## src/rtl/rename_free_list_ctrl_if.sv

```systemverilog
// Rename-stage handshake with the free list:
// tag allocation, commit release and branch checkpoint control.
interface rename_free_list_ctrl_if #(
    parameter int TAG_W = 6
);
    logic             alloc_req;
    logic             alloc_ready;
    logic [TAG_W-1:0] alloc_tag;
    logic             release_valid;
    logic [TAG_W-1:0] release_tag;
    logic             ckpt_save;
    logic             ckpt_restore;

    modport master (
        output alloc_req,
        output release_valid,
        output release_tag,
        output ckpt_save,
        output ckpt_restore,
        input  alloc_ready,
        input  alloc_tag
    );

    modport slave (
        input  alloc_req,
        input  release_valid,
        input  release_tag,
        input  ckpt_save,
        input  ckpt_restore,
        output alloc_ready,
        output alloc_tag
    );
endinterface

```

## src/rtl/rename_free_list_ctrl.sv

```systemverilog
// Free physical tag FIFO for rename: self-fills after reset,
// allocates at head, recycles commits at tail, one head checkpoint.
module rename_free_list_ctrl #(
    parameter int NUM_PHYS = 64,
    parameter int NUM_ARCH = 32,
    parameter int TAG_W    = 6,
    localparam int DEPTH   = NUM_PHYS - NUM_ARCH,
    localparam int PTR_W   = $clog2(DEPTH) + 1
) (
    input  logic                   clk,
    input  logic                   rst_n,
    rename_free_list_ctrl_if.slave fl,
    output logic [PTR_W-1:0]       free_count,
    output logic                   init_busy,
    output logic                   overflow_err
);
    localparam int IDX_W = PTR_W - 1;
    localparam logic [PTR_W-1:0] ONE  = PTR_W'(1);
    localparam logic [PTR_W-1:0] FULL = PTR_W'(DEPTH);
    localparam logic [PTR_W-1:0] LAST = PTR_W'(DEPTH - 1);

    typedef enum logic {INIT, RUN} state_t;

    state_t           state, state_nxt;
    logic [PTR_W-1:0] head, head_nxt;
    logic [PTR_W-1:0] tail, tail_nxt;
    logic [PTR_W-1:0] init_cnt, init_cnt_nxt;
    logic [PTR_W-1:0] ckpt_head, ckpt_nxt;
    logic             err_nxt;

    logic [TAG_W-1:0] mem [DEPTH];
    logic             wr_en;
    logic [IDX_W-1:0] wr_idx;
    logic [TAG_W-1:0] wr_data;

    logic [PTR_W-1:0] count;
    logic [PTR_W-1:0] head_adv;
    logic             running;
    logic             ready;
    logic             fire;
    logic             rel_live;
    logic             full;

    assign count    = tail - head;
    assign full     = (count == FULL);
    assign running  = rst_n && (state == RUN);
    // A restore cycle never issues a tag: the head is about to move back.
    assign ready    = running && (count != '0) && !fl.ckpt_restore;
    assign fire     = fl.alloc_req && ready;
    assign head_adv = fire ? head + ONE : head;
    assign rel_live = fl.release_valid && (fl.release_tag != '0);

    assign fl.alloc_ready = ready;
    assign fl.alloc_tag   = running ? mem[head[IDX_W-1:0]] : '0;
    assign free_count     = rst_n ? count : '0;
    assign init_busy      = !rst_n || (state == INIT);

    always_comb begin
        state_nxt    = state;
        head_nxt     = head;
        tail_nxt     = tail;
        init_cnt_nxt = init_cnt;
        ckpt_nxt     = ckpt_head;
        err_nxt      = overflow_err;
        wr_en        = 1'b0;
        wr_idx       = tail[IDX_W-1:0];
        wr_data      = fl.release_tag;
        unique case (state)
            INIT: begin
                wr_en        = 1'b1;
                wr_data      = TAG_W'(NUM_ARCH) + TAG_W'(init_cnt);
                tail_nxt     = tail + ONE;
                init_cnt_nxt = init_cnt + ONE;
                if (fl.release_valid)
                    err_nxt = 1'b1;
                if (init_cnt == LAST)
                    state_nxt = RUN;
            end
            RUN: begin
                head_nxt = fl.ckpt_restore ? ckpt_head : head_adv;
                // Snapshot includes this cycle's allocation.
                if (fl.ckpt_save && !fl.ckpt_restore)
                    ckpt_nxt = head_adv;
                if (rel_live && full)
                    err_nxt = 1'b1;
                if (rel_live && !full) begin
                    wr_en    = 1'b1;
                    tail_nxt = tail + ONE;
                end
            end
            default: ;
        endcase
    end

    always_ff @(posedge clk) begin
        if (!rst_n) begin
            state        <= INIT;
            head         <= '0;
            tail         <= '0;
            init_cnt     <= '0;
            ckpt_head    <= '0;
            overflow_err <= 1'b0;
        end else begin
            state        <= state_nxt;
            head         <= head_nxt;
            tail         <= tail_nxt;
            init_cnt     <= init_cnt_nxt;
            ckpt_head    <= ckpt_nxt;
            overflow_err <= err_nxt;
        end
    end

    always_ff @(posedge clk) begin
        if (rst_n && wr_en)
            mem[wr_idx] <= wr_data;
    end
endmodule

```

## src/flat_wrapper.sv

```systemverilog
// flat-port wrapper written by rule: the top's interface ports become plain ports
module rename_free_list_ctrl_flat 
#(
    parameter int NUM_PHYS = 64,
    parameter int NUM_ARCH = 32,
    parameter int TAG_W    = 6,
    localparam int DEPTH   = NUM_PHYS - NUM_ARCH,
    localparam int PTR_W   = $clog2(DEPTH) + 1
)
  (clk, rst_n, free_count, init_busy, overflow_err, fl_alloc_req, fl_release_valid, fl_release_tag, fl_ckpt_save, fl_ckpt_restore, fl_alloc_ready, fl_alloc_tag);
  rename_free_list_ctrl_if #(.TAG_W(TAG_W)) fl_i ();
  input  logic clk;
  input  logic rst_n;
  output logic [PTR_W-1:0] free_count;
  output logic init_busy;
  output logic overflow_err;
  input wire logic [$bits(fl_i.alloc_req)-1:0] fl_alloc_req;
  input wire logic [$bits(fl_i.release_valid)-1:0] fl_release_valid;
  input wire logic [$bits(fl_i.release_tag)-1:0] fl_release_tag;
  input wire logic [$bits(fl_i.ckpt_save)-1:0] fl_ckpt_save;
  input wire logic [$bits(fl_i.ckpt_restore)-1:0] fl_ckpt_restore;
  output wire logic [$bits(fl_i.alloc_ready)-1:0] fl_alloc_ready;
  output wire logic [$bits(fl_i.alloc_tag)-1:0] fl_alloc_tag;
  assign fl_i.alloc_req = fl_alloc_req;
  assign fl_i.release_valid = fl_release_valid;
  assign fl_i.release_tag = fl_release_tag;
  assign fl_i.ckpt_save = fl_ckpt_save;
  assign fl_i.ckpt_restore = fl_ckpt_restore;
  assign fl_alloc_ready = fl_i.alloc_ready;
  assign fl_alloc_tag = fl_i.alloc_tag;
  rename_free_list_ctrl #(.NUM_PHYS(NUM_PHYS), .NUM_ARCH(NUM_ARCH), .TAG_W(TAG_W)) u_core (.clk(clk), .rst_n(rst_n), .fl(fl_i), .free_count(free_count), .init_busy(init_busy), .overflow_err(overflow_err));
endmodule
```

## config.mk

```make
export PLATFORM = asap7
export DESIGN_NAME = rename_free_list_ctrl_flat
export DESIGN_NICKNAME = d
export VERILOG_FILES = /design/src/rtl/rename_free_list_ctrl_if.sv /design/src/rtl/rename_free_list_ctrl.sv /design/src/flat_wrapper.sv
export SDC_FILE = /design/constraint.sdc
export NUM_CORES = 1
export LEC_CHECK = 0
export BUFFER_PORTS_ARGS = -buffer_cell BUFx3_ASAP7_75t_R
export CORE_ASPECT_RATIO = 1.2
export CORE_UTILIZATION = 35
export CORNER = WC
export DETAILED_ROUTE_END_ITERATION = 16
export GPL_ROUTABILITY_DRIVEN = 1
export PLACE_DENSITY = 0.53
export RECOVER_POWER = 50
export SETUP_SLACK_MARGIN = 5.0
export SYNTH_ARGS = -nofsm -noshare
export SYNTH_HDL_FRONTEND = slang
export SYNTH_SLANG_ARGS = --single-unit
```

## constraint.sdc

```tcl
# times in ps, capacitances in fF
create_clock -name clk -period 640 [get_ports clk]
set_input_delay 32 -clock clk [delete_from_list [all_inputs] [get_ports clk]]
set_output_delay 32 -clock clk [all_outputs]
set_load 5 [all_outputs]
```

## asap7_excerpts/config.mk

```make
# From asap7/config.mk (excerpt)
# The design's config.mk overrides what is set with ?=.
export DONT_USE_CELLS          = *x1p*_ASAP7* *xp*_ASAP7*
export DONT_USE_CELLS          += SDF* ICG*
export PLACE_DENSITY ?= 0.60
export MIN_ROUTING_LAYER       ?= M2
export MIN_CLK_ROUTING_LAYER   ?= M4
export MAX_ROUTING_LAYER       ?= M7
```

## asap7_excerpts/tech.lef

```lef
# From asap7/lef/asap7_tech_1x_201209.lef (excerpt)
LAYER M1
  TYPE ROUTING ;
  DIRECTION VERTICAL ;
  PITCH 0.036 ;
  WIDTH 0.018 ;
END M1
LAYER M2
  TYPE ROUTING ;
  DIRECTION HORIZONTAL ;
  WIDTH 0.018 ;
  PITCH 0.045 0.036 ;
END M2
LAYER M3
  TYPE ROUTING ;
  DIRECTION VERTICAL ;
  PITCH 0.036 ;
  WIDTH 0.018 ;
END M3
LAYER M4
  TYPE ROUTING ;
  DIRECTION HORIZONTAL ;
  PITCH 0.048 ;
  WIDTH 0.024 ;
END M4
LAYER M5
  TYPE ROUTING ;
  DIRECTION VERTICAL ;
  PITCH 0.048 ;
  WIDTH 0.024 ;
END M5
LAYER M6
  TYPE ROUTING ;
  DIRECTION HORIZONTAL ;
  PITCH 0.064 ;
  WIDTH 0.032 ;
END M6
LAYER M7
  TYPE ROUTING ;
  DIRECTION VERTICAL ;
  PITCH 0.064 ;
  WIDTH 0.032 ;
  TYPE ROUTING ;
  DIRECTION VERTICAL ;
END M7
# From asap7/lef/asap7sc7p5t_28_R_1x_220121a.lef (excerpt)
SITE asap7sc7p5t
  CLASS CORE ;
  SIZE 0.054 BY 0.270 ;
END asap7sc7p5t
```

## asap7_excerpts/setRC.tcl

```tcl
# From asap7/setRC.tcl (excerpt)
# Resistance in kohm and capacitance in fF, per um of wire. Final timing uses extracted values instead.
set_layer_rc -layer M2 -resistance 4.62311E-02 -capacitance 1.84542E-01
set_layer_rc -layer M3 -resistance 3.63251E-02 -capacitance 1.53955E-01
set_layer_rc -layer M4 -resistance 2.03083E-02 -capacitance 1.89434E-01
set_layer_rc -layer M5 -resistance 1.93005E-02 -capacitance 1.71593E-01
set_layer_rc -layer M6 -resistance 1.18619E-02 -capacitance 1.76146E-01
set_layer_rc -layer M7 -resistance 1.25311E-02 -capacitance 1.47030E-01
set_wire_rc -signal -resistance 3.23151E-02 -capacitance 1.73323E-01
set_wire_rc -clock -resistance 5.13971E-02 -capacitance 1.44549E-01
```

## asap7_excerpts/cells.lib

```liberty
/* Parts of the Liberty data used for synthesis and timing (excerpt, values as in the source). It
   holds, for a selection of cell families, the type with the most total area after synthesis (run
   1). It also covers part of the worst setup path after layout (run 1). Some of that path's arcs
   have their delay table, with only the index points near the path's slews and loads. Of an arc's
   conditions, only those that set its delay on the path are kept. Units and nominal conditions, the
   same in each file, are given once. Everything else is left out. */
/* asap7/lib/NLDM/asap7sc7p5t_AO_RVT_SS_nldm_211120.lib.gz */
library (asap7sc7p5t_AO_RVT_SS_nldm_211120) {
  delay_model : table_lookup;
  capacitive_load_unit (1,ff);
  leakage_power_unit : "1pW";
  time_unit : "1ps";
  voltage_unit : "1V";
  nom_temperature : 100;
  nom_voltage : 0.63;
  operating_conditions (PVT_0P63V_100C) {
    process : 1;
    temperature : 100;
    voltage : 0.63;
  }
  cell (AOI21x1_ASAP7_75t_R) {
    area : 0.11664;
    leakage_power () {
      value : 1808.77;
    }
    pin (Y) {
      direction : output;
      function : "(!A1 * !B) + (!A2 * !B)";
      max_capacitance : 23.04;
    }
    pin (A1) {
      direction : input;
      capacitance : 1.02945;
    }
    pin (A2) {
      direction : input;
      capacitance : 0.885352;
    }
    pin (B) {
      direction : input;
      capacitance : 1.06635;
    }
  }
}
/* asap7/lib/NLDM/asap7sc7p5t_INVBUF_RVT_SS_nldm_220122.lib.gz */
library (asap7sc7p5t_INVBUF_RVT_SS_nldm_211120) {
  lu_table_template (delay_template_7x7_x1) {
    variable_1 : input_net_transition;
    variable_2 : total_output_net_capacitance;
  }
  cell (BUFx12f_ASAP7_75t_R) {
    area : 0.26244;
    pin (Y) {
      direction : output;
      function : "A";
      max_capacitance : 368.64;
      timing () {
        related_pin : "A";
        timing_sense : positive_unate;
        timing_type : combinational;
        cell_rise (delay_template_7x7_x1) {
          index_1 ("40, 80, 160");
          index_2 ("5.76, 11.52, 23.04");
          values ( \
            "32.95, 36.8993, 43.8158", \
            "42.113, 46.1799, 53.2984", \
            "54.9534, 59.3618, 66.6964" \
          );
        }
      }
    }
    pin (A) {
      direction : input;
      capacitance : 2.17579;
    }
  }
  cell (INVx2_ASAP7_75t_R) {
    area : 0.05832;
    pin (Y) {
      direction : output;
      function : "!A";
      max_capacitance : 92.16;
      timing () {
        related_pin : "A";
        timing_sense : negative_unate;
        timing_type : combinational;
        cell_fall (delay_template_7x7_x1) {
          index_1 ("40, 80, 160");
          index_2 ("1.44, 2.88, 5.76");
          values ( \
            "17.0873, 22.8326, 31.5101", \
            "23.0666, 31.2309, 43.3065", \
            "31.041, 42.288, 59.2652" \
          );
        }
      }
    }
    pin (A) {
      direction : input;
      capacitance : 1.10936;
    }
  }
}
/* asap7/lib/NLDM/asap7sc7p5t_OA_RVT_SS_nldm_211120.lib.gz */
library (asap7sc7p5t_OA_RVT_SS_nldm_211120) {
  lu_table_template (delay_template_7x7_x1) {
    variable_1 : input_net_transition;
    variable_2 : total_output_net_capacitance;
  }
  cell (OA21x2_ASAP7_75t_R) {
    area : 0.10206;
    pin (Y) {
      direction : output;
      function : "(A1 * B) + (A2 * B)";
      max_capacitance : 92.16;
      timing () {
        related_pin : "A1";
        timing_sense : positive_unate;
        timing_type : combinational;
        cell_rise (delay_template_7x7_x1) {
          index_1 ("5, 10, 20");
          index_2 ("1.44, 2.88, 5.76");
          values ( \
            "30.1973, 35.9995, 46.1266", \
            "31.7284, 37.5386, 47.669", \
            "35.1807, 40.9632, 51.1013" \
          );
        }
      }
    }
    pin (A1) {
      direction : input;
      capacitance : 0.513005;
    }
    pin (A2) {
      direction : input;
      capacitance : 0.542924;
    }
    pin (B) {
      direction : input;
      capacitance : 0.531608;
    }
  }
}
/* asap7/lib/NLDM/asap7sc7p5t_SEQ_RVT_SS_nldm_220123.lib */
library (asap7sc7p5t_SEQ_RVT_SS_nldm_220123) {
  lu_table_template (delay_template_7x7) {
    variable_1 : input_net_transition;
    variable_2 : total_output_net_capacitance;
  }
  cell (DFFHQNx1_ASAP7_75t_R) {
    area : 0.2916;
    leakage_power () {
      value : 3148.24;
    }
    pin (QN) {
      direction : output;
      function : "IQN";
      max_capacitance : 46.08;
      timing () {
        related_pin : "CLK";
        timing_sense : non_unate;
        timing_type : rising_edge;
        cell_rise (delay_template_7x7) {
          index_1 ("20, 40");
          index_2 ("1.44, 2.88");
          values ( \
            "82.0118, 94.5251", \
            "88.81, 101.323" \
          );
        }
      }
    }
    pin (CLK) {
      direction : input;
      capacitance : 0.446638;
    }
    pin (D) {
      direction : input;
      capacitance : 0.524726;
    }
    ff (IQN,IQNN) {
      clocked_on : "CLK";
      next_state : "!D";
    }
  }
}
/* asap7/lib/NLDM/asap7sc7p5t_SIMPLE_RVT_SS_nldm_211120.lib.gz */
library (asap7sc7p5t_SIMPLE_RVT_SS_nldm_211120) {
  lu_table_template (delay_template_7x7_x1) {
    variable_1 : input_net_transition;
    variable_2 : total_output_net_capacitance;
  }
  cell (AND3x1_ASAP7_75t_R) {
    area : 0.08748;
    leakage_power () {
      value : 1507.8;
    }
    pin (Y) {
      direction : output;
      function : "(A * B * C)";
      max_capacitance : 46.08;
    }
    pin (A) {
      direction : input;
      capacitance : 0.548668;
    }
    pin (B) {
      direction : input;
      capacitance : 0.511133;
    }
    pin (C) {
      direction : input;
      capacitance : 0.510343;
    }
  }
  cell (FAx1_ASAP7_75t_R) {
    area : 0.20412;
    pin (CON) {
      direction : output;
      function : "(!A * !B) + (!A * !CI) + (!B * !CI)";
      max_capacitance : 46.08;
      timing () {
        related_pin : "CI";
        timing_sense : negative_unate;
        timing_type : combinational;
        when : "(!A * B)";
        cell_rise (delay_template_7x7_x1) {
          index_1 ("10, 20");
          index_2 ("1.44, 2.88, 5.76");
          values ( \
            "38.8267, 57.3897, 94.336", \
            "41.5366, 60.1928, 97.097" \
          );
        }
      }
    }
    pin (SN) {
      direction : output;
      function : "(A * B * !CI) + (A * !B * CI) + (!A * B * CI) + (!A * !B * !CI)";
      max_capacitance : 46.08;
    }
    pin (A) {
      direction : input;
      capacitance : 1.68142;
    }
    pin (B) {
      direction : input;
      capacitance : 1.83977;
    }
    pin (CI) {
      direction : input;
      capacitance : 1.3961;
    }
  }
  cell (OR4x1_ASAP7_75t_R) {
    area : 0.10206;
    pin (Y) {
      direction : output;
      function : "(A) + (B) + (C) + (D)";
      max_capacitance : 46.08;
      timing () {
        related_pin : "A";
        timing_sense : positive_unate;
        timing_type : combinational;
        cell_fall (delay_template_7x7_x1) {
          index_1 ("5, 10, 20");
          index_2 ("0.72, 1.44, 2.88");
          values ( \
            "50.1902, 56.5222, 66.5801", \
            "50.6596, 56.9817, 67.0799", \
            "52.3696, 58.6737, 68.78" \
          );
        }
      }
    }
    pin (A) {
      direction : input;
      capacitance : 0.553988;
    }
    pin (B) {
      direction : input;
      capacitance : 0.50988;
    }
    pin (C) {
      direction : input;
      capacitance : 0.505853;
    }
    pin (D) {
      direction : input;
      capacitance : 0.524946;
    }
  }
  cell (XNOR2x2_ASAP7_75t_R) {
    area : 0.16038;
    pin (Y) {
      direction : output;
      function : "(A * B) + (!A * !B)";
      max_capacitance : 92.16;
      timing () {
        related_pin : "A";
        timing_sense : negative_unate;
        timing_type : combinational;
        when : "!B";
        cell_fall (delay_template_7x7_x1) {
          index_1 ("20, 40, 80, 160");
          index_2 ("1.44, 2.88");
          values ( \
            "55.9613, 61.532", \
            "62.1239, 67.681", \
            "70.9354, 76.5282", \
            "83.8612, 89.4026" \
          );
        }
      }
    }
    pin (A) {
      direction : input;
      capacitance : 0.902191;
    }
    pin (B) {
      direction : input;
      capacitance : 0.858791;
    }
  }
}
```

The excerpt's cells in the synthesized netlist (run 1)
{ "synth_cell_usage": {"columns": ["cell_type", "count", "area_um2"], "rows": [
  ["DFFHQNx1", 223, 65.027],
  ["AOI21x1", 195, 22.745],
  ["AND3x1", 186, 16.271],
  ["OA21x2", 74, 7.552],
  ["BUFx12f", 6, 1.575],
  ["XNOR2x2", 6, 0.962],
  ["OR4x1", 4, 0.408],
  ["FAx1", 1, 0.204],
  ["INVx2", 3, 0.175],
  ["other types (29)", 662, 57.139],
  ["total", 1360, 172.059]
]} }

Cell delays on the worst setup path of the routed design (run 1)
Extracted parasitics: loads include the wires, and delays are computed at the effective capacitance, not at the whole load.
{ "layout_launch": {"path_kind": "register to register", "launch_clk_at_ps": 116.2} }
{ "layout_arcs": {"columns": ["cell_type", "arc", "edges", "wire_delay_in_ps", "in_slew_ps", "fanout", "output_load_fF", "cell_delay_ps"], "rows": [
  ["DFFHQNx1", "CLK->QN", "rise->rise", 0.0, 21.4, 2, 1.72, 84.9],
  ["INVx2", "A->Y", "rise->fall", 0.1, 42.9, 2, 1.70, 18.5],
  ["AND2x4", "B->Y", "fall->fall", 0.2, 19.2, 1, 1.47, 29.8],
  ["FAx1", "CI->CON", "fall->rise", 0.1, 12.1, 2, 2.08, 47.6],
  ["XNOR2x1", "B->Y", "rise->rise", 0.0, 92.2, 1, 1.09, 47.6],
  ["XNOR2x2", "A->Y", "rise->fall", 0.1, 41.9, 2, 1.28, 61.9],
  ["OR4x1", "A->Y", "fall->fall", 0.1, 17.8, 1, 0.64, 51.3],
  ["AO21x1", "B->Y", "fall->fall", 0.0, 21.1, 2, 1.37, 39.3],
  ["BUFx3", "A->Y", "fall->fall", 0.1, 21.7, 3, 1.90, 31.7],
  ["OR3x1", "A->Y", "fall->fall", 0.2, 14.1, 2, 1.63, 48.6],
  ["OAI21x1", "A1->Y", "fall->rise", 0.1, 28.3, 1, 1.16, 24.8],
  ["BUFx6f", "A->Y", "rise->rise", 0.1, 34.7, 7, 13.84, 43.0],
  ["BUFx12f", "A->Y", "rise->rise", 1.8, 41.4, 8, 11.03, 34.8],
  ["BUFx3", "A->Y", "rise->rise", 5.1, 27.7, 3, 2.16, 31.5],
  ["OA21x2", "A1->Y", "rise->rise", 0.1, 17.1, 1, 1.18, 33.1],
  ["AOI21x1", "B->Y", "rise->fall", 0.1, 20.6, 1, 0.55, 13.5]
]} }
{ "layout_path_end": {"t_arrival_ps": 766.4, "required_time_ps": 740.2, "slack_ps": -26.2} }

==> results by group, run 1 <==
Floorplanning
  – Die Span Y: 26.3 um
  – Die W: 22.2 um
  – Initial core utilization: 35.5%
  – Die area: 585 um2
  – Cell Rows: 89
  – Core Area: 485 um2
  – Ports: 27

Worst setup path
  – Crit path max-delay family: buffers and inverters
  – Max FO, Critical Path: 8
  – Worst setup path end: u_core.mem[8][3]
  – Crit path cell chain: INVx2 > AND2x4 > FAx1 > XNOR2x1 > XNOR2x2 > OR4x1 > AO21x1 > BUFx3 > OR3x1 > OAI21x1 > BUFx6f > BUFx12f > BUFx3 > OA21x2 > AOI21x1
  – Crit path capture type: register
  – Critical path origin: u_core.head[0]
  – Worst Path Buf+Inv: 5
  – Slowest CP cell: DFFHQNx1
  – Critical path class: reg -> reg
  – Delay of the slowest cell on the worst path: 85 ps
  – Flop2flop setup slack: -26 ps
  – R2R depth: 15
  – Critical path depth: 15
  – Worst EP required: 740 ps
  – Worst R2R Start: u_core.head[0]
  – CP startpoint kind: register
  – Worst reg2reg endpoint: u_core.mem[8][3]
  – Crit path top cell by count: BUFx3
  – Crit path DAT: 766 ps

Clock tree
  – CTS Buf Count: 15
  – Skew-Pair Late Insertion Delay: 118 ps
  – CTS tree: built
  – CTS max path bufs: 3
  – Clk pin slew, worst setup/hold paths: 21 ps
  – H-Tree Level Count: 1
  – Root buffer cell: BUFx8
  – CTS Sinks: 223

Placed design
  – Post-DP HPWL: 2750 um
  – Final Wtd Congestion: 0.557
  – Port Buffers: 26
  – Dpl cell area: 177 um2

STA
  – Slew at the pin closest to its max-slew limit: 247 ps
  – Period minus WS final: 666 ps
  – Final Max Slew Viols: 0
  – Fin crit share: 104%
  – Fmax: 1500 MHz
  – Setup Viol. Count Final: 198
  – RSZ-0062 raised after global routing: yes
  – Worst Slack Setup Final: -26.2 ps
  – Fin Clk Skew: 11.1 ps
  – Setup TNS: -3113 ps
  – Final hold viol count: 0
  – Relative slew slack: 22.9%

Synth
  – Yosys top cell area share: 37.8%
  – Mapped Area: 172 um2
  – Yosys synthesis warning count: 1
  – Commonest cells post-synth: 223 x DFFHQNx1, 195 x AOI21x1, 186 x AND3x1
  – Avg Inst Size Synth: 0.127 um2
  – Synth async-reset ratio: 0%
  – Cell variety after synth: 38
  – Top FF cell, synth: DFFHQNx1
  – Post-Syn Nets: 1373
  – Synth area leaders: DFFHQNx1 38%, AOI21x1 13%, AND3x1 9.5%
  – Most frequent cell after synthesis: DFFHQNx1
  – Sequential-to-total area share from yosys stat: 37.8%
  – Yosys top cell by area: DFFHQNx1
  – Synthesized flop and latch total: 223
  – Gate Count Post-Synth: 1360

Detailed routing
  – Initial DRT Pass Iterations: 4
  – Final ANT Viol Nets: 0
  – Overall routed net length: 4290 um
  – Via count of the routed design: 12302
  – Initial DRC Count: 315
  – DR WL/cell: 2.68 um
  – DRC Markers: 0
  – Number of vias per cell: 7.69

Global route
  – GRT Util Overall: 8.35%
  – M3 Usage GRT: 17.9%
  – Overflow after GRT: 0
  – Number of global-route vias before repair: 10746
  – Gr busiest metal: M2
  – First-pass GRT wire length: 6220 um
  – M4 Usage GRT: 1.42%
  – Pin count of the biggest net entering global routing: 49
  – M2 GRT Util: 19.9%

Worst hold path
  – Hold path depth: 3
  – Min-delay worst type: in -> reg

Finish
  – Share of layout cells above drive strength 1: 31.2%
  – # fillers: 2308
  – Syn-to-layout area delta: 14.0%
  – Post-route cell area: 196 um2
  – ANT cells: 0
  – Nets: 1427

Run status
  – Failing checks: setup timing
  – Status: complete, but fails checks

Flow run
  – Max Cap Viol: 0

Pwr
  – LEAKAGE: 2950 nW
  – Worst vdd ir: 2.19 mV
  – Power per Cell Area: 3980 nW/um2
where the power goes:
group	switching, mW	internal [mW]
combinational	0.0466	0.0560
sequential	0.0234	0.379
clock	0.120	0.152
total	0.190	0.587
worst reg2reg max path, stage by stage (launching register included):
cell and delay, ps:
DFFHQNx1 85, INVx2 19, AND2x4 30, FAx1 48
XNOR2x1 48, XNOR2x2 62, OR4x1 51, AO21x1 39
BUFx3 32, OR3x1 49, OAI21x1 25, BUFx6f 43
BUFx12f 37, BUFx3 37, OA21x2 33, AOI21x1 14
state kept, by name, summed over array words and instances (netlist names), named ones only:
name,cells
u_core.overflow_err,1
u_core.ckpt_head,6
u_core.mem,192
u_core.head,6
u_core.state,1
u_core.init_cnt,6
u_core.tail,6
metrics by stage:
step / total power [mW] / utilization [%] / setup slack, ps / std cells / hold slack (ps)
floorplan: 0.497 / - / -61.9 / 1360 / 75.8
global placement: 0.508 / 36.5 / -3.61 / 1518 / 77.3
detailed placement: 0.508 / 36.5 / -8.02 / 1518 / 78.0
CTS: 0.777 / 39.3 / -28.5 / 1579 / 4.95
global route: 0.799 / 40.4 / -46.8 / 1600 / 6.10
finish: 0.780 / 40.4 / -26.2 / 1600 / 10.6
routing by layer:
metal / wire, um / share of wire, % / vias up
M1: - / - / 4780
M2: 1770 / 41 / 6974
M3: 2190 / 51 / 517
M4: 280 / 6.5 / 31
M5: 47 / 1.1 / 0
M6: 0 / 0 / 0
M7: 0 / 0 / -
worst min-delay path by stage:
stage                       from                  end  slack [ps]
2_1_floorplan  u_core.mem[10][2]    u_core.mem[10][2]          76
3_3_place_gp   u_core.mem[14][2]    u_core.mem[14][2]          77
3_5_place_dp   u_core.mem[14][2]    u_core.mem[14][2]          78
4_1_cts         fl_release_valid  u_core.overflow_err           5
5_1_grt          fl_ckpt_restore       u_core.head[5]           6
6_report         fl_ckpt_restore       u_core.head[5]          11
repair_timing:
| action | CTS | global route |
|---|---|---|
| endpoints found under the setup margin | 179 | 215 |
| pin swaps | 20 | 28 |
| cloned | 11 | 11 |
| hold buffers | 5 | 0 |
| setup buffers | 22 | 11 |
| hold endpoints to repair | 16 | 0 |
| gates resized for setup | 90 | 73 |
cell usage in the layout, fill, tap and decap left out, drive strengths merged, types with 19 or more instances in the layout:
cell type	count
OA211	102
OA21	74
BUF	176
AND2	24
NAND2	148
AOI21	195
INV	128
DFFHQN	223
NOR2	19
AND3	186
OR3	78
cells by family (layout without fill, tap and decap cells):
| kind of cell | count (synthesis) | after routing | share of synthesized area (%) |
|---|---|---|---|
| and+or+nand+nor | 469 | 469 | 24.5 |
| xor gates and xnor gates | 11 | 11 | 1.03 |
| DFF | 223 | 223 | 37.8 |
| AOI/OAI and AO/OA | 411 | 411 | 27.3 |
| adders and majority gates | 3 | 3 | 0.271 |
| buffers and inverters | 243 | 305 | 9.10 |
cell type report:
type,count,area [um2],share of cell area (%)
clock inverters,3,0.525,0.268
well taps,178,5.19,2.65
multi-input cells,894,92.8,47.3
flip-flops and latches,223,65.1,33.2
repair buffers,154,21.0,10.7
inverters,126,5.67,2.89
clock buffers,22,5.83,2.97
(Power assumes the default switching activity.)
==> run 2, diff against run 1 <==
--- a/config.mk
+++ b/config.mk
@@ -11,7 +11,7 @@
 export CORNER = WC
 export DETAILED_ROUTE_END_ITERATION = 16
 export GPL_ROUTABILITY_DRIVEN = 1
-export PLACE_DENSITY = 0.53
+export PLACE_DENSITY = 0.51
 export RECOVER_POWER = 50
 export SETUP_SLACK_MARGIN = 5.0
 export SYNTH_ARGS = -nofsm -noshare
==> constraint.sdc (replaced) <==
# times in ps, capacitances in fF
create_clock -name clk -period 630 [get_ports clk]
set_input_delay 31.5 -clock clk [delete_from_list [all_inputs] [get_ports clk]]
set_output_delay 31.5 -clock clk [all_outputs]
set_load 5 [all_outputs]
==> results by group, run 2 (same netlist as run 1, synthesis figures left out) <==
STA
  – Worst Slack Setup Final: -28.5 ps (-2.27 ps)
  – Fmax: 1520 MHz
  – Slew at the pin closest to its max-slew limit: 229 ps (-17.9 ps)
  – Fin crit share: 105%
  – Worst hold slack: -0.209 ps (-10.8 ps)
  – Fin Clk Skew: 9.61 ps (-1.51 ps)
  – RSZ-0062 raised after global routing: yes
  – Period minus WS final: 659 ps
  – Final Max Slew Viols: 0 (unchanged)
  – Final hold viol count: 1 (+1)
  – Setup Viol. Count Final: 209 (+5.6%)
  – Relative slew slack: 28.5% (+5.6 points)

Worst setup path
  – Critical path class: reg -> out
  – Crit path capture type: primary output
  – CP startpoint kind: register
  – Max FO, Critical Path: 4 (-4)
  – Crit path DAT: 627 ps (-139 ps)
  – Crit path cell chain: INVx8 > FAx1 > XNOR2x1 > XNOR2x2 > OR4x1 > AO21x2 > NOR2x1 > BUFx3 > AOI21x1 > BUFx3
  – Delay of the slowest cell on the worst path: 111 ps (+26 ps)
  – Slowest CP cell: DFFHQNx1
  – Flop2flop setup slack: -27 ps (about the same)
  – Crit path top cell by count: BUFx3
  – Worst EP required: 599 ps (-142 ps)

Finish
  – Nets: 1426 (-0.070%)
  – Top reg by flops: u_core.mem
  – Non-Filler Instances: 1598 (-0.13%)
  – ANT cells: 0 (unchanged)
  – Post-route cell area: 196 um2 (-0.21%)
  – Syn-to-layout area delta: 13.7%
  – Share of layout cells above drive strength 1: 31.0% (-0.17 points)
  – Commonest non-fill, non-tap cell in the layout: DFFHQNx1
  – Max reg flops: 192 (unchanged)
  – Commonest non-fill, non-tap cells in the layout: 221 x DFFHQNx1, 195 x AOI21x1, 185 x AND3x1

Pwr
  – Pint: 577 uW (-1.7%)
  – Switching share of power: 24.9% (+0.48 points)
  – LEAKAGE: 2960 nW (about the same)
  – Worst vdd ir: 2.47 mV (+13%)
  – Switch Pwr: 192 uW (+0.83%)
  – Sequential share of power: 53.1% (+1.4 points)
  – Clock share of power: 33.0% (-1.9 points)
  – Power per Cell Area: 3940 nW/um2 (-0.90%)
  – Comb pwr share: 13.9% (+0.5 points)

Clock tree
  – Skew-Pair Late Insertion Delay: 118 ps (about the same)
  – CTS tree: built
  – Clk pin slew, worst setup/hold paths: 23 ps (about the same)
  – CTS Sinks: 223 (unchanged)
  – Root buffer cell: BUFx8
  – H-Tree Level Count: 1 (unchanged)
  – CTS Buf Count: 15 (unchanged)
  – CTS max path bufs: 3 (unchanged)

Worst hold path
  – Min-delay worst type: in -> reg

Detailed routing
  – DR WL/cell: 2.72 um (+1.5%)
  – Overall routed net length: 4350 um (+1.4%)
  – Initial DRC Count: 235 (-25%)
  – Via count of the routed design: 12330 (+0.23%)
  – DRC Markers: 0 (unchanged)
  – Number of vias per cell: 7.72 (+0.35%)
  – Final ANT Viol Nets: 0 (unchanged)
  – Initial DRT Pass Iterations: 6 (+2)

Floorplanning
  – Core Area: 485 um2 (unchanged)
  – Cell Rows: 89 (unchanged)
  – Die area: 585 um2 (unchanged)
  – Ports: 27 (unchanged)
  – Die W: 22.2 um (unchanged)
  – Die Span Y: 26.3 um (unchanged)
  – Initial core utilization: 35.5% (unchanged)

Placed design
  – Placement Setup Slack: -13.9 ps (-5.89 ps)
  – Dpl cell area: 178 um2 (+0.21%)
  – Final Wtd Congestion: 0.576 (+3.4%)
  – Placed insts: 1525 (+0.46%)
  – Port Buffers: 26 (unchanged)
  – Post-DP HPWL: 2730 um (-0.73%)

Flow run
  – Max Cap Viol: 0 (unchanged)

Global route
  – Pin count of the biggest net entering global routing: 49 (unchanged)
  – First-pass GRT wire length: 6320 um (+1.6%)
  – GRT Util Overall: 8.53% (+0.18 points)
  – Overflow after GRT: 0 (unchanged)
  – Number of global-route vias before repair: 10931 (+1.7%)

Run status
  – Failing checks: hold timing, setup timing
  – Status: complete, but fails checks
run 2: changes by cell type in the layout (fill, tap and decap cells not counted), sizes merged:
cell	previous run	this run
BUF	176	174
run 2: cell type report:
class | count | area [um2]
multi-input combinational | 894 | 92.8
sequential | 223 | 65.1
timing repair buffer | 153 | 21.3
clock inverter | 3 | 0.467
inverter | 126 | 5.67
clock buffer | 21 | 5.21
tap | 178 | 5.19
fill | 2373 | 290
run 2: layer usage:
metal | track usage, % | routed length, um | up-vias
M7 | 0 | 0 | -
M6 | 0 | 0 | 0
M5 | 1.09 | 51 | 0
M4 | 1.28 | 279 | 34
M3 | 18.4 | 2250 | 517
M2 | 20.2 | 1770 | 7003
M1 | - | - | 4776
run 2: path summary, 6_finish.rpt:
kind / cells past startpoint / end / startpoint
setup / recovery: 10 / fl_alloc_ready / u_core.head[1]
hold reg to reg: 1 / u_core.mem[6][1] / u_core.mem[6][1]
setup reg to reg: 13 / u_core.mem[22][5] / u_core.head[1]
hold / removal: 4 / u_core.mem[21][3] / fl_release_tag[3]
run 2: per-stage QoR:
stage,utilization [%],hold slack [ps],TNS [ps],power [mW]
floorplan,-,75.8,-11941,0.505
global placement,36.6,77.4,-293,0.516
detailed placement,36.6,77.9,-1122,0.517
CTS,39.5,0.215,-596,0.771
global route,40.3,-0.883,-6332,0.790
finish,40.3,-0.209,-2908,0.772
run 2: repair_timing:
action / CTS / global route
setup endpoints to repair: 191 / 214
endpoints found under the hold margin: 16 / 0
pin swaps: 11 / 27
gates resized for setup: 125 / 63
hold buffers: 5 / 0
setup buffers: 16 / 7
cloned: 15 / 9
run 2: power groups by stage:
stage	clock network [mW]	logic (mW)	registers (mW)
after floorplan	0	0.0867	0.418
after global placement	0	0.0948	0.421
after detailed placement	0	0.0961	0.420
after CTS	0.257	0.103	0.410
after global routing	0.266	0.112	0.412
final	0.255	0.107	0.410
run 2: critical path, delay by kind of cell, from the launching register on:
kind                       cells  cell delay (ps)
and+or+nand+nor                2               77
xor gates and xnor gates       2              108
DFF                            1              111
adders and majority gates      1               53
buffers and inverters          3               95
AOI/OAI and AO/OA              2               63
==> run 3, diff against run 2 <==
==> constraint.sdc (replaced) <==
# times in ps, capacitances in fF
create_clock -name clk -period 780 [get_ports clk]
set_input_delay 39 -clock clk [delete_from_list [all_inputs] [get_ports clk]]
set_output_delay 39 -clock clk [all_outputs]
set_load 5 [all_outputs]
==> results by group, run 3 (same netlist as run 1, synthesis figures left out) <==
Run status
  – Status: finished clean

STA
  – Worst Slack Setup Final: 43.7 ps (+72.2 ps)
  – Final hold viol count: 0 (-1)
  – Setup Viol. Count Final: 0 (-100%)
  – Setup TNS: 0 ps (+2908 ps)
  – Fin crit share: 94.4%
  – Slew at the pin closest to its max-slew limit: 255 ps (+26.5 ps)
  – Worst hold slack: 4.37 ps (+4.58 ps)
  – Period minus WS final: 736 ps
  – Fmax: 1360 MHz
  – Fin Clk Skew: 10.3 ps (+0.697 ps)
  – Relative slew slack: 20.2% (-8.3 points)
  – Final Max Slew Viols: 0 (unchanged)
  – RSZ-0062 raised after global routing: no

Clock tree
  – Setup bufs post-CTS: 0 (-16)
  – Skew-Pair Late Insertion Delay: 120 ps (+2 ps)
  – CTS tree: built
  – Hold_buf cts: 2 (-3)
  – CTS Buf Count: 16 (+1)
  – Clk pin slew, worst setup/hold paths: 22 ps (about the same)
  – CTS Sinks: 223 (unchanged)
  – CTS max path bufs: 3 (unchanged)
  – H-Tree Level Count: 1 (unchanged)
  – Post-CTS sizing: 0 (-100%)
  – Root buffer cell: BUFx8

Placed design
  – Dpl cell area: 173 um2 (-2.6%)
  – Final Wtd Congestion: 0.559 (-3.0%)
  – Post-DP HPWL: 2700 um (-1.2%)
  – Placement Setup Slack: 93.3 ps (+107 ps)
  – Port Buffers: 26 (unchanged)

Global route
  – First-pass GRT wire length: 6000 um (-5.0%)
  – Overflow after GRT: 0 (unchanged)
  – Pin count of the biggest net entering global routing: 61 (+24%)
  – GRT Util Overall: 8.06% (-0.47 points)
  – Number of global-route vias before repair: 10481 (-4.1%)

Detailed routing
  – Final ANT Viol Nets: 0 (unchanged)
  – Overall routed net length: 4030 um (-7.2%)
  – Number of vias per cell: 7.73 (+0.16%)
  – DR WL/cell: 2.67 um (-1.8%)
  – Routed wl M4: 226 um (-19%)
  – DRC Markers: 0 (unchanged)
  – Initial DRT Pass Iterations: 4 (-2)
  – M3 routed WL: 2050 um (-8.9%)
  – WL M2: 1700 um (-3.7%)
  – Initial DRC Count: 192 (-18%)
  – Via count of the routed design: 11670 (-5.4%)

Worst hold path
  – Min-delay worst type: in -> reg

Finish
  – Syn-to-layout area delta: 3.78%
  – Max reg flops: 192 (unchanged)
  – Multi-input gate area: 90.8 um2 (-2.1%)
  – Nets: 1336 (-6.3%)
  – ANT cells: 0 (unchanged)
  – Share of layout cells above drive strength 1: 23.5% (-7.5 points)
  – Top reg by flops: u_core.mem
  – Reg area: 65.1 um2 (unchanged)
  – # fillers: 2322 (-2.1%)
  – Commonest non-fill, non-tap cells in the layout: 221 x DFFHQNx1, 195 x AOI21x1, 186 x AND3x1
  – Post-route cell area: 179 um2 (-8.7%)
  – Commonest non-fill, non-tap cell in the layout: DFFHQNx1

Pwr
  – Switching share of power: 24.6% (-0.23 points)
  – LEAKAGE: 2340 nW (-21%)
  – Power per Cell Area: 3510 nW/um2 (-11%)
  – Switch Pwr: 154 uW (-20%)
  – Clock share of power: 35.0% (+2.0 points)
  – Sequential share of power: 52.9% (-0.2 points)
  – Worst vdd ir: 1.16 mV (-53%)
  – Pint: 470 uW (-19%)
  – Comb pwr share: 12.1% (-1.8 points)

Floorplanning
  – Die area: 585 um2 (unchanged)
  – Ports: 27 (unchanged)
  – Cell Rows: 89 (unchanged)
  – Die Span Y: 26.3 um (unchanged)
  – Initial core utilization: 35.5% (unchanged)
  – Core Area: 485 um2 (unchanged)
  – Die W: 22.2 um (unchanged)

Flow run
  – Max Cap Viol: 0 (unchanged)

Worst setup path
  – Crit path DAT: 842 ps (+215 ps)
  – Worst EP required: 886 ps (+287 ps)
  – Critical path class: reg -> reg
  – Max FO, Critical Path: 27 (+23)
  – Crit path capture type: register
  – CP startpoint kind: register
[run 3: power groups by stage]
| stage | logic, mW | clock network (mW) | registers, mW |
|---|---|---|---|
| 2_1_floorplan | 0.0689 | 0 | 0.338 |
| 3_3_place_gp | 0.0764 | 0 | 0.340 |
| 3_5_place_dp | 0.0766 | 0 | 0.340 |
| 4_1_cts | 0.0769 | 0.222 | 0.332 |
| 5_1_grt | 0.0802 | 0.231 | 0.333 |
| 6_report | 0.0759 | 0.220 | 0.331 |
[run 3: critical path: stages (launching register included)]
cell	delay [ps]
DFFHQNx1	79
INVx1	33
AND2x2	43
FAx1	51
XNOR2x1	47
XNOR2x2	60
OR4x1	52
AO21x1	49
OA21x2	43
AO221x1	94
BUFx6f	67
NAND2x1	70
AOI21x1	29
[run 3: metrics by stage]
stage | power [mW] | utilization (%) | instances
2_1_floorplan | 0.406 | - | 1360
3_3_place_gp | 0.416 | 35.6 | 1481
3_5_place_dp | 0.417 | 35.6 | 1481
4_1_cts | 0.631 | 36.9 | 1510
5_1_grt | 0.643 | 36.8 | 1510
6_report | 0.627 | 36.8 | 1510
[run 3: worst paths after layout]
check | start | end | slack [ps] | cells past startpoint
min | rst_n | u_core.init_cnt[2] | 4 | 3
max | u_core.head[0] | u_core.mem[26][0] | 44 | 12
max reg2reg | u_core.head[0] | u_core.mem[26][0] | 44 | 12
min reg2reg | u_core.mem[10][0] | u_core.mem[10][0] | 77 | 1
[run 3: routing by layer]
metal | up-vias | part of all wire (%) | global-route usage (%)
M1 | 4600 | - | -
M2 | 6637 | 42 | 19.4
M3 | 393 | 51 | 17.1
M4 | 40 | 5.6 | 1.21
M5 | 0 | 1.4 | 1.18
M6 | 0 | 0 | 0
M7 | - | 0 | 0
[run 3: final cells by class]
class	count	share of cell area [%]
Clock buffer	25	3.26
Clock inverter	2	0.237
Inverter	126	3.16
Multi-Input combinational cell	894	50.8
Sequential cell	223	36.4
Tap cell	178	2.91
Timing Repair Buffer	62	3.16
